`config.mk`:
```
export PLATFORM = asap7
export DESIGN_NAME = neuron_mac_seq
export DESIGN_NICKNAME = d
export VERILOG_FILES = /design/src/rtl/neuron_mac_seq.sv
export SDC_FILE = /design/constraint.sdc
export NUM_CORES = 1
export LEC_CHECK = 0
export BUFFER_PORTS_ARGS = -buffer_cell BUFx2_ASAP7_75t_R
export CAP_MARGIN = 20
export CORE_AREA = 1 1 19.5 19.7
export CORNER = WC
export DETAILED_ROUTE_END_ITERATION = 7
export DIE_AREA = 0 0 20.5 20.7
export GPL_TIMING_DRIVEN = 0
export HOLD_SLACK_MARGIN = 6.0
export SETUP_SLACK_MARGIN = 50.0
export SLEW_MARGIN = 10
export SYNTH_ARGS = -nofsm -noshare
export SYNTH_HDL_FRONTEND = slang
export SYNTH_SLANG_ARGS = --single-unit
```
`constraint.sdc`:
```
# times in ps, capacitances in fF
create_clock -name clk -period 2090 [get_ports clk]
set_input_delay 104.5 -clock clk [delete_from_list [all_inputs] [get_ports clk]]
set_output_delay 104.5 -clock clk [all_outputs]
set_load 1 [all_outputs]
```
`src/rtl/neuron_mac_seq.sv`:
```
// neuron_mac_seq: sequences reads from the weight/input memory and
// accumulates one neuron dot product. Optional macro: NEURON_RELU_EN.
module neuron_mac_seq #(
    parameter int N_IN   = 4,
    parameter int X_BASE = 0,
    parameter int W_BASE = 128,
    parameter int ACC_W  = 20,
    parameter logic signed [ACC_W-1:0] BIAS = '0,
    parameter int SHIFT  = 0
) (
    input  logic                    clk,
    input  logic                    rst,
    input  logic                    req,
    output logic [7:0]              abus_r,
    input  logic [7:0]              dbus_r,
    output logic                    busy,
    output logic                    ack,
    output logic signed [7:0]       y,
    output logic signed [ACC_W-1:0] acc
);

    typedef enum logic [1:0] {IDLE, RDX, RDW, ACT} state_t;

    localparam logic [7:0] XB   = 8'(X_BASE);
    localparam logic [7:0] WB   = 8'(W_BASE);
    localparam logic [7:0] LAST = 8'(N_IN - 1);

    state_t                  state_q, state_d;
    logic [7:0]              abus_q, abus_d;
    logic signed [7:0]       x_q, x_d;
    logic signed [ACC_W-1:0] acc_q, acc_d;
    logic [7:0]              i_q, i_d;
    logic                    busy_q, busy_d;
    logic                    ack_q, ack_d;
    logic signed [7:0]       y_q, y_d;

    logic signed [15:0]      prod;
    logic signed [ACC_W-1:0] prod_ext;
    logic signed [ACC_W-1:0] t;
    logic signed [7:0]       s;
    logic signed [7:0]       act;

    assign prod     = 16'($signed(x_q)) * 16'($signed(dbus_r));
    assign prod_ext = {{(ACC_W-16){prod[15]}}, prod};
    assign t        = acc_q >>> SHIFT;

    // Saturate the shifted accumulator to 8 bits, then apply activation
    always_comb begin
        s = t[7:0];
        if (!t[ACC_W-1] && (|t[ACC_W-2:7])) begin
            s = 8'sh7f;
        end else if (t[ACC_W-1] && !(&t[ACC_W-2:7])) begin
            s = 8'sh80;
        end
`ifdef NEURON_RELU_EN
        act = s[7] ? 8'sh00 : s;
`else
        act = s;
`endif
    end

    // Next-state and datapath updates for the read/accumulate sequence
    always_comb begin
        state_d = state_q;
        abus_d  = abus_q;
        x_d     = x_q;
        acc_d   = acc_q;
        i_d     = i_q;
        busy_d  = busy_q;
        ack_d   = 1'b0;
        y_d     = y_q;
        unique case (state_q)
            IDLE: begin
                if (req) begin
                    abus_d  = XB;
                    acc_d   = BIAS;
                    i_d     = 8'd0;
                    busy_d  = 1'b1;
                    state_d = RDX;
                end
            end
            RDX: begin
                x_d     = dbus_r;
                abus_d  = WB + i_q;
                state_d = RDW;
            end
            RDW: begin
                acc_d = acc_q + prod_ext;
                if (i_q == LAST) begin
                    state_d = ACT;
                end else begin
                    i_d     = i_q + 8'd1;
                    abus_d  = XB + i_q + 8'd1;
                    state_d = RDX;
                end
            end
            ACT: begin
                y_d     = act;
                ack_d   = 1'b1;
                busy_d  = 1'b0;
                state_d = IDLE;
            end
            default: state_d = IDLE;
        endcase
    end

    // State and datapath registers, cleared asynchronously
    always_ff @(posedge clk or posedge rst) begin
        if (rst) begin
            state_q <= IDLE;
            abus_q  <= 8'd0;
            x_q     <= 8'sd0;
            acc_q   <= '0;
            i_q     <= 8'd0;
            busy_q  <= 1'b0;
            ack_q   <= 1'b0;
            y_q     <= 8'sd0;
        end else begin
            state_q <= state_d;
            abus_q  <= abus_d;
            x_q     <= x_d;
            acc_q   <= acc_d;
            i_q     <= i_d;
            busy_q  <= busy_d;
            ack_q   <= ack_d;
            y_q     <= y_d;
        end
    end

    assign abus_r = abus_q;
    assign busy   = busy_q;
    assign ack    = ack_q;
    assign y      = y_q;
    assign acc    = acc_q;

endmodule

```
==> results of run 1 <==
layout make-up:
cell class | instances | area [um^2]
Clock inverter | 2 | 0.1604
Inverter | 136 | 5.978
Tie cell | 56 | 2.449
Sequential cell | 56 | 21.23
Buffer | 64 | 4.870
Tap cell | 136 | 3.966
Clock buffer | 6 | 0.7144
Multi-Input combinational cell | 529 | 65.58
Timing Repair Buffer | 47 | 3.835
Fill cell | 1637 | 230.3
logic make-up after synthesis:
kind of cell | after synthesis | synth area share
adder cells (fa/ha/maj) | 76 | 0.1521
flip-flops | 56 | 0.2173
XOR/XNOR | 76 | 0.1252
AO/OA/AOI/OAI | 158 | 0.1857
buffers and inverters | 200 | 0.1108
other | 1 | 0.0004478
AND/OR/NAND/NOR | 219 | 0.2084
placed cells by master, fill, tap and decap left out, drive strengths merged, types with 6 or more instances in the layout:
cell type  netlist  routed
AND2            49      49
INV            136     138
AND3            15      15
AOI21            7       7
XOR2            22      22
FA              67      67
OA211            8       8
OR3             18      18
NAND2           61      61
BUF             64     117
OA21            35      35
XNOR2           54      54
TIEHI            1      56
OR2             14      14
MAJ              9       9
OAI21           19      19
AO32            27      27
AND5             8       8
OAI22            6       6
OR4             10      10
AO21            40      40
NOR2            25      25
AND4             9       9
DFFASRHQN       56      56
sequential cells by signal, summed over array words and instances (netlist names):
name / count
x_q: 8
busy: 1
acc: 20
state_q: 2
ack: 1
abus_r: 8
i_q: 8
y: 8
Yosys cell counts (3+ instances only):
cell type,n,share of area
AND4x1_ASAP7_75t_R,8,0.0084
OR5x1_ASAP7_75t_R,3,0.0036
NAND3x1_ASAP7_75t_R,3,0.0049
BUFx2_ASAP7_75t_R,60,0.045
NAND2x1_ASAP7_75t_R,60,0.054
AO21x1_ASAP7_75t_R,40,0.036
OR3x1_ASAP7_75t_R,18,0.016
OA31x2_ASAP7_75t_R,4,0.0090
XNOR2x2_ASAP7_75t_R,51,0.084
OR2x2_ASAP7_75t_R,14,0.013
AO211x2_ASAP7_75t_R,4,0.0096
OA22x2_ASAP7_75t_R,3,0.0045
NOR3x1_ASAP7_75t_R,4,0.0066
XOR2x2_ASAP7_75t_R,22,0.036
OR4x1_ASAP7_75t_R,9,0.0094
DFFASRHQNx1_ASAP7_75t_R,56,0.22
OAI21x1_ASAP7_75t_R,19,0.023
AND5x1_ASAP7_75t_R,8,0.0096
AND2x2_ASAP7_75t_R,49,0.044
AO32x1_ASAP7_75t_R,27,0.032
AND3x1_ASAP7_75t_R,15,0.013
AOI21x1_ASAP7_75t_R,7,0.0084
NOR2x1_ASAP7_75t_R,25,0.022
OA211x2_ASAP7_75t_R,8,0.0096
XNOR2x1_ASAP7_75t_R,3,0.0054
INVx1_ASAP7_75t_R,136,0.061
OA21x2_ASAP7_75t_R,35,0.037
MAJx2_ASAP7_75t_R,9,0.012
FAx1_ASAP7_75t_R,67,0.14
OAI22x1_ASAP7_75t_R,6,0.0090
stage by stage:
step | hold slack (ps) | instance area [um^2] | cells | utilization | worst slack, ps
after floorplan | 79.06 | 100.1 | 841 | - | 878.4
after global placement | 82.14 | 107.3 | 1022 | 0.3165 | 746.5
after detailed placement | 82.46 | 107.9 | 1024 | 0.3182 | 749.5
after CTS | 20.03 | 108.8 | 1032 | 0.3208 | 745.6
after global routing | 13.26 | 108.8 | 1032 | 0.3208 | 670.9
final | 17.59 | 108.8 | 1032 | 0.3208 | 748.3
path summary, 6_finish.rpt:
path,from,endpoint,slack (ps),cells past startpoint
worst max-delay path,x_q[7]$_DFFE_PP0P_,acc[18]$_DFFE_PP0P_,748,21
worst min-delay path,rst,y[7]$_DFFE_PP0P_,18,2
max in group asynchronous,rst,i_q[6]$_DFFE_PP0P_,1970,3
worst max register to register,x_q[7]$_DFFE_PP0P_,acc[18]$_DFFE_PP0P_,748,21
min in group clk,req,busy$_DFFE_PP0P_,69,3
worst min register to register,y[0]$_DFFE_PP0P_,y[0]$_DFFE_PP0P_,81,1
layer usage:
layer / track usage / routed length (um)
M2: 0.1611 / 880
M3: 0.1262 / 1063
M4: 0.01864 / 226
M5: 0.005713 / 22
M6: 0 / 0
M7: 0 / 0
==> impl_metrics.yaml, run 1 <==
grt:
  grt_pass1_wl_um: 3488
  grt_pass1_vias: 6531
  grt-ovfl-total: 0
  largest_net_degree_at_the_start_of_global_routing: 27
  groute.usage.overall: 0.06408
clock_tree:
  cts.reportedPaths.clkPinSlew_ps: 55
  clock_sink_count: 56
  cts_root_buf: "BUFx4_ASAP7_75t_R"
  cts_tree: "done"
  buffer_depth_of_the_longest_clock_path: 2
  cts-buffers-inserted: 5
  ctsHtreeMaxLevel: 2
  cts_hold_buf: 0
  worstSkewPairLatency_ps: 92
  post-cts-setup-buffer-count: 0
  cts_repair_resize_count: 0
sta:
  worst_pin_slew_ps: 231.0
  final-hold-violation-count: 0
  fin_crit_sh: 0.6420
  fin_worst_skew_ps: 10.72
  rsz0062_at_grt: "no"
  fmaxAchievable_mhz: 745.3
  setup_viol: 0
  max_slew_margin: 0.2781
  finalCriticalPeriod_ps: 1342
  slew_viol_final: 0
  total_negative_setup_slacks_ps: 0
floorplan:
  boundaryPins: 49
  die_height_um: 20.70
  fp.dieArea_um2: 424.4
  initial_core_util: 0.2881
  design.core.area_um2: 339.1
  die_extent_in_x_um: 20.50
  std_cell_rows: 68
cells_and_area:
  layout-drive-gt1-share: 0.3605
  antennaDiodeCount: 0
  area_delta_synth_final_pct: 11.37
  num-nets-final: 973
route:
  dr.first_iter.drc_count: 141
  dr.pass1.iters: 4
  route.final.wire_length_um: 2192
  wl_per_cell_um: 2.124
  route.detailed.drc: 0
  dr_vias: 6958
  detail_route.vias_per_cell: 6.742
  routed_antenna_nets: 0
worst_setup_path:
  path_class: "register to register"
  slowest_stage: "DFFASRHQNx1_ASAP7_75t_R"
  cp_max_fo: 10
  critical_path.max_stage_delay_ps: 135
  timing.critical_path.cells: "INVx1, BUFx2, AND2x2, BUFx2, FAx1, INVx1, FAx1, INVx1, FAx1, INVx1, FAx1, FAx1, INVx1, FAx1, AO21x1, AO21x1, OA21x2, AO21x1, NAND3x1, AND5x1, AO221x1"
  cp-end-kind: "register"
  critical_path.n_buffers_inverters: 7
  critical_path.top_delay_family: "adder cells"
  path_common_cell: "FAx1_ASAP7_75t_R"
  crit_path_start_kind: "register"
  worstPathRequired_ps: 2154
  timing.critical_path.arrival_ps: 1406
run_status:
  result_of_the_run: "complete, no violations"
synth:
  async_reset_ff_frac: 1.000
  synth_cell_types: 41
  synth_seq_area_share: 0.2173
  synth_seq_cells: 56
  synthesis.instances: 786
  mean_cell_area_of_the_mapped_netlist_um2: 0.1243
  yosys_warnings: 1
  ys.flop_type: "DFFASRHQNx1_ASAP7_75t_R"
  mappedNetlistArea_um2: 97.67
placed_design:
  gp_congestion: 0.5781
  buffers_added_on_ports: 45
  place_hpwl_um: 1804
run:
  maximum_capacitance_violations: 0
hold_path:
  hp-class: "input pin to async pin"
Power of run 1 is left out: the tool's default activity adds up to more than one toggle a clock period on the data nets, which glitch-free logic cannot reach.
==> run 2: changes to the inputs <==
- ABC_AREA: not set -> 1
- CORE_AREA: 1 1 19.5 19.7 -> 1 1 18.8 19
- DIE_AREA: 0 0 20.5 20.7 -> 0 0 19.8 20
- clock period: 2090 -> 1160 ps (I/O delays scaled with it)
==> impl_metrics.yaml, run 2 <==
run_status:
  result_of_the_run: "complete, no violations"
clock_tree:
  buffer_depth_of_the_longest_clock_path: 2
  worstSkewPairLatency_ps: 91
  cts-buffers-inserted: 5
  ctsHtreeMaxLevel: 2
  clock_sink_count: 56
  cts_root_buf: "BUFx4_ASAP7_75t_R"
  cts.reportedPaths.clkPinSlew_ps: 48
  cts_tree: "done"
floorplan:
  std_cell_rows: 66
  die_height_um: 20
  initial_core_util: 0.2861
  die_extent_in_x_um: 19.80
  fp.dieArea_um2: 396.0
  design.core.area_um2: 316.6
  boundaryPins: 49
placed_design:
  buffers_added_on_ports: 45
  dpl_cell_area_um2: 100.7
  place_hpwl_um: 1541
  gp_congestion: 0.5575
sta:
  fmaxAchievable_mhz: 923.3
  rsz0062_at_grt: "yes"
  fin_crit_sh: 0.9337
  finalCriticalPeriod_ps: 1083
  setup_viol: 0
  fin_worst_skew_ps: 7.248
  slew_viol_final: 0
  worst_pin_slew_ps: 156.9
  total_negative_setup_slacks_ps: 0
  final-hold-violation-count: 0
  max_slew_margin: 0.5097
synth:
  synth_simple_gate_area_share: 0.2152
  async_reset_ff_frac: 1.000
  synth-compound-area-share: 0.1648
  synth_top_cells_by_area: "DFFASRHQNx1_ASAP7_75t_R (23%), FAx1_ASAP7_75t_R (15%), INVx1_ASAP7_75t_R (8.8%)"
  yosys_warnings: 1
  synthesis.instances: 759
  synthMostInstantiatedCell: "INVx1_ASAP7_75t_R"
  xor_and_xnor_area_share_after_synthesis: 0.09464
  synth_seq_cells: 56
  dominant_combinational_cell_family_by_area_after_synthesis: "simple AND/OR/NAND/NOR gates"
  synth_top_cell_area_share: 0.2343
  synth_commonest_cells: "INVx1_ASAP7_75t_R (182), NAND2x1_ASAP7_75t_R (68), FAx1_ASAP7_75t_R (67)"
  synth_area_leader_cell: "DFFASRHQNx1_ASAP7_75t_R"
  synth_seq_area_share: 0.2343
  mean_cell_area_of_the_mapped_netlist_um2: 0.1193
  mappedNetlistArea_um2: 90.59
  adder_cell_share_of_the_synthesized_area: 0.1524
  synth_cell_types: 43
  ys.flop_type: "DFFASRHQNx1_ASAP7_75t_R"
cells_and_area:
  final.fill_count: 1567
  num-nets-final: 979
  flip_flop_count_of_the_largest_register_after_layout: 20
  post-route-util: 0.3288
  design_area_um2: 104.1
  layout-drive-gt1-share: 0.2639
  layout.cells.most_common: "INVx1_ASAP7_75t_R"
  antennaDiodeCount: 0
  area_delta_synth_final_pct: 14.92
  final_cell_mix: "INVx1_ASAP7_75t_R (177), BUFx2_ASAP7_75t_R (106), NAND2x1_ASAP7_75t_R (67), FAx1_ASAP7_75t_R (67), AO21x1_ASAP7_75t_R (59)"
grt:
  largest_net_degree_at_the_start_of_global_routing: 27
  grt_pass1_wl_um: 3022
  grt-ovfl-total: 0
  groute.usage.overall: 0.05878
  grt_pass1_vias: 6037
route:
  wl_per_cell_um: 1.768
  dr_vias: 6303
  routed_antenna_nets: 0
  dr.first_iter.drc_count: 140
  route.final.wire_length_um: 1828
  wirelength_m2_um: 743
  route.detailed.drc: 0
  dr.pass1.iters: 4
  sum_of_m4_wire_segment_lengths_after_detailed_routing_um: 149
  wl_m3_um: 911
  detail_route.vias_per_cell: 6.096
hold_path:
  hp-class: "input pin to register"
worst_setup_path:
  worstPathRequired_ps: 1224
  cp-end-kind: "register"
  crit_path_start_kind: "register"
  timing.critical_path.arrival_ps: 1147
  cp_max_fo: 6
  path_class: "register to register"
run:
  maximum_capacitance_violations: 0
[run 2: changes by cell type in the layout (fill, tap and decap cells not counted), sizes merged, moves of 23 or more]
cell   previous run  this run
AND2             49        24
XOR2             22        45
NOR2             25        61
INV             138       191
XNOR2            54         8
OA21             35         6
[run 2: critical path, stage by stage (launching register included)]
cell	delay [ps]
DFFASRHQNx1_ASAP7_75t_R	94
BUFx3_ASAP7_75t_R	45
INVx2_ASAP7_75t_R	28
NAND2x1_ASAP7_75t_R	25
FAx1_ASAP7_75t_R	107
FAx1_ASAP7_75t_R	86
INVx1_ASAP7_75t_R	32
FAx1_ASAP7_75t_R	63
INVx1_ASAP7_75t_R	29
FAx1_ASAP7_75t_R	87
XNOR2x2_ASAP7_75t_R	72
FAx1_ASAP7_75t_R	47
INVx1_ASAP7_75t_R	35
FAx1_ASAP7_75t_R	45
AND3x1_ASAP7_75t_R	54
AO21x2_ASAP7_75t_R	42
NAND2x1_ASAP7_75t_R	18
NAND2x1_ASAP7_75t_R	25
AOI21x1_ASAP7_75t_R	23
NOR2x1_ASAP7_75t_R	24
OAI21x1_ASAP7_75t_R	24
AND2x4_ASAP7_75t_R	33
OAI21x1_ASAP7_75t_R	16
[run 2: worst paths after layout]
kind                                            start               endpoint  slack (ps)  cells past startpoint
worst min-delay path                        dbus_r[6]     x_q[6]$_DFFE_PP0P_          12                      2
worst max register to register     x_q[6]$_DFFE_PP0P_    acc[18]$_DFFE_PP0P_          77                     22
max in group asynchronous                         rst    acc[13]$_DFFE_PP0P_         983                      6
min in group asynchronous                         rst       y[2]$_DFFE_PP0P_          28                      4
worst min register to register  abus_r[2]$_DFFE_PP0P_  abus_r[2]$_DFFE_PP0P_          82                      1
worst max-delay path               x_q[6]$_DFFE_PP0P_    acc[18]$_DFFE_PP0P_          77                     22
[run 2: logic make-up (layout without fill, tap and decap cells)]
kind of cell	Yosys count	after routing
DFF	56	56
buffers and inverters	233	321
adders and majority gates	68	68
xor gates and xnor gates	53	53
other	1	56
AOI/OAI and AO/OA	142	142
and+or+nand+nor	206	206
[run 2: per-layer routing]
metal	vias to the layer above	share of wire	global-route usage
M2	3626	0.41	0.1435
M1	2381	-	-
M3	264	0.50	0.1203
M6	0	0	0
M4	32	0.082	0.01423
M5	0	0.013	0.006714
M7	-	0	0
[run 2: through the flow]
stage | cells | hold slack (ps) | setup slack, ps
final | 1034 | 12.04 | 76.90
after detailed placement | 993 | 84.82 | -5.996
after floorplan | 814 | 68.60 | 88.48
after CTS | 1010 | 6.483 | 51.59
after global placement | 991 | 84.51 | 4.277
after global routing | 1034 | 9.297 | 28.16
[run 2: layout make-up]
cell class	instances	area [um^2]	area share
plain buffers	44	3.980	0.03824
clock buffers	6	0.5832	0.005602
clock inverters	2	0.1895	0.001821
inverters	189	8.690	0.08347
multi-input cells	469	56.88	0.5464
flip-flops and latches	56	21.23	0.2039
well taps	132	3.849	0.03697
tie cells	56	2.449	0.02353
repair buffers	80	6.255	0.06008
[run 2: repair_timing]
item | in CTS | in global routing
pin swaps | 6 | 24
hold endpoints to repair | 18 | 1
hold buffers | 4 | 1
gates resized for setup | 5 | 6
setup endpoints to repair | 8 | 8
setup buffers | 5 | 23
Power of run 2 is left out for the same reason.
==> run 3: changes to the inputs <==
- CELL_PAD_IN_SITES_DETAIL_PLACEMENT: not set -> 1
- CELL_PAD_IN_SITES_GLOBAL_PLACEMENT: not set -> 1
- PLACE_DENSITY_LB_ADDON: not set -> 0.1
- clock period: 1160 -> 1350 ps (I/O delays scaled with it)
==> impl_metrics.yaml, run 3 (synthesis results as in run 2) <==
worst_setup_path:
  crit_path_start_kind: "register"
  critical_path.n_buffers_inverters: 3
  cp-end-kind: "register"
  critical_path.max_stage_delay_ps: 176
  path_common_cell: "OAI21x1_ASAP7_75t_R"
  crit_cells: 20
  critical_path.top_delay_family: "adder cells"
  path_class: "register to register"
  timing.critical_path.cells: "BUFx12f, INVx8, OA21x2, OAI21x1, BUFx2, XOR2x2, FAx1, XOR2x2, FAx1, XNOR2x2, OR3x1, NAND2x1, NOR2x1, NAND2x1, NOR2x1, NOR2x1, AOI21x1, OAI21x1, OAI21x1, OAI21x1"
  timing.critical_path.arrival_ps: 1254
  worstPathRequired_ps: 1417
  cp_max_fo: 10
  r2r_cells: 20
  slowest_stage: "FAx1_ASAP7_75t_R"
sta:
  fmaxAchievable_mhz: 842.6
  setup_viol: 0
  fin_crit_sh: 0.8791
  worst_pin_slew_ps: 220.1
  max_slew_margin: 0.3122
  final-hold-violation-count: 0
  finalCriticalPeriod_ps: 1187
  slew_viol_final: 0
  fin_worst_skew_ps: 7.200
  rsz0062_at_grt: "no"
  fin_ws_ps: 163.2
  total_negative_setup_slacks_ps: 0
grt:
  grt_pass1_vias: 6171
  groute.usage.overall: 0.06528
  largest_net_degree_at_the_start_of_global_routing: 24
  grt_pass1_wl_um: 3266
  grt-ovfl-total: 0
route:
  wirelength_m2_um: 927
  dr.first_iter.drc_count: 155
  dr.pass1.iters: 3
  sum_of_m4_wire_segment_lengths_after_detailed_routing_um: 72
  detail_route.vias_per_cell: 6.046
  wl_per_cell_um: 2.038
  wl_m3_um: 1018
  route.final.wire_length_um: 2048
  routed_antenna_nets: 0
  dr_vias: 6076
  route.detailed.drc: 0
floorplan:
  boundaryPins: 49
  initial_core_util: 0.2861
  std_cell_rows: 66
  die_height_um: 20
  die_extent_in_x_um: 19.80
  fp.dieArea_um2: 396.0
  design.core.area_um2: 316.6
cells_and_area:
  layout-drive-gt1-share: 0.2325
  flip_flop_count_of_the_largest_register_after_layout: 20
  num-nets-final: 950
  post-route-util: 0.3226
  layout.cells.most_common: "INVx1_ASAP7_75t_R"
  final_cell_mix: "INVx1_ASAP7_75t_R (181), BUFx2_ASAP7_75t_R (83), NAND2x1_ASAP7_75t_R (68)"
  antennaDiodeCount: 0
  area_delta_synth_final_pct: 12.76
  fin_cells: 1005
clock_tree:
  clock_sink_count: 56
  cts_tree: "done"
  buffer_depth_of_the_longest_clock_path: 2
  ctsHtreeMaxLevel: 2
  cts.reportedPaths.clkPinSlew_ps: 52
  worstSkewPairLatency_ps: 93
  cts-buffers-inserted: 5
  cts_root_buf: "BUFx4_ASAP7_75t_R"
hold_path:
  hold-path-cell-count: 2
  hp-class: "input pin to register"
run:
  maximum_capacitance_violations: 0
placed_design:
  place_hpwl_um: 1755
  buffers_added_on_ports: 45
  pre_cts_ws_ps: 160.8
  dp_cells: 993
  gp_congestion: 0.5369
run_status:
  result_of_the_run: "complete, no violations"
-- run 3: changes by cell type in the layout (fill, tap and decap cells not counted), moves of 3 or more --
cell	before	now
INVx2_ASAP7_75t_R	6	3
INVx1_ASAP7_75t_R	177	181
BUFx3_ASAP7_75t_R	8	1
BUFx2_ASAP7_75t_R	106	83
-- run 3: path summary, 6_finish.rpt --
path | from | to | slack [ps]
max in group asynchronous | rst | acc[7]$_DFFE_PP0P_ | 1187
worst min register to register | abus_r[2]$_DFFE_PP0P_ | abus_r[2]$_DFFE_PP0P_ | 85
worst max-delay path | x_q[7]$_DFFE_PP0P_ | acc[19]$_DFFE_PP0P_ | 163
min in group asynchronous | rst | y[6]$_DFFE_PP0P_ | 34
worst max register to register | x_q[7]$_DFFE_PP0P_ | acc[19]$_DFFE_PP0P_ | 163
worst min-delay path | dbus_r[1] | x_q[1]$_DFFE_PP0P_ | 14
-- run 3: layout make-up --
type | count | area (um^2)
timing repair buffer | 51 | 4.155
buffer | 44 | 3.922
multi-input combinational | 469 | 56.80
sequential | 56 | 21.23
clock buffer | 6 | 0.7144
tie | 56 | 2.449
tap | 132 | 3.849
clock inverter | 2 | 0.4082
fill | 1912 | 214.4
inverter | 189 | 8.617
-- run 3: layer usage --
| layer | up-vias | track usage | share of wire |
|---|---|---|---|
| M5 | 0 | 0.009461 | 0.014 |
| M1 | 2324 | - | - |
| M2 | 3567 | 0.1629 | 0.45 |
| M7 | - | 0 | 0 |
| M6 | 0 | 0 | 0 |
| M3 | 151 | 0.1322 | 0.50 |
| M4 | 34 | 0.01194 | 0.035 |
-- run 3: worst reg2reg max path, stage delays in order (launching register included) --
cell                     delay, ps
DFFASRHQNx1_ASAP7_75t_R        114
BUFx12f_ASAP7_75t_R             44
INVx8_ASAP7_75t_R               15
OA21x2_ASAP7_75t_R              35
OAI21x1_ASAP7_75t_R             35
BUFx2_ASAP7_75t_R               76
XOR2x2_ASAP7_75t_R              65
FAx1_ASAP7_75t_R               176
XOR2x2_ASAP7_75t_R              88
FAx1_ASAP7_75t_R               102
XNOR2x2_ASAP7_75t_R             76
OR3x1_ASAP7_75t_R               63
NAND2x1_ASAP7_75t_R             51
NOR2x1_ASAP7_75t_R              38
NAND2x1_ASAP7_75t_R             34
NOR2x1_ASAP7_75t_R              26
NOR2x1_ASAP7_75t_R              26
AOI21x1_ASAP7_75t_R             23
OAI21x1_ASAP7_75t_R             32
OAI21x1_ASAP7_75t_R             22
OAI21x1_ASAP7_75t_R             19
-- run 3: per-stage QoR --
stage | hold WS (ps) | cell area [um^2]
2_1_floorplan | 78.10 | 92.99
3_3_place_gp | 83.90 | 100.1
3_5_place_dp | 84.77 | 100.7
4_1_cts | 12.33 | 102.1
5_1_grt | 9.386 | 102.1
6_report | 13.95 | 102.1
-- run 3: repair_timing --
item / 4_1_cts / 5_1_grt
setup buffers: 0 / 0
hold buffers: 4 / 0
gates resized for setup: 0 / 0
hold endpoints to repair: 17 / 0
Power of run 3 is left out for the same reason.
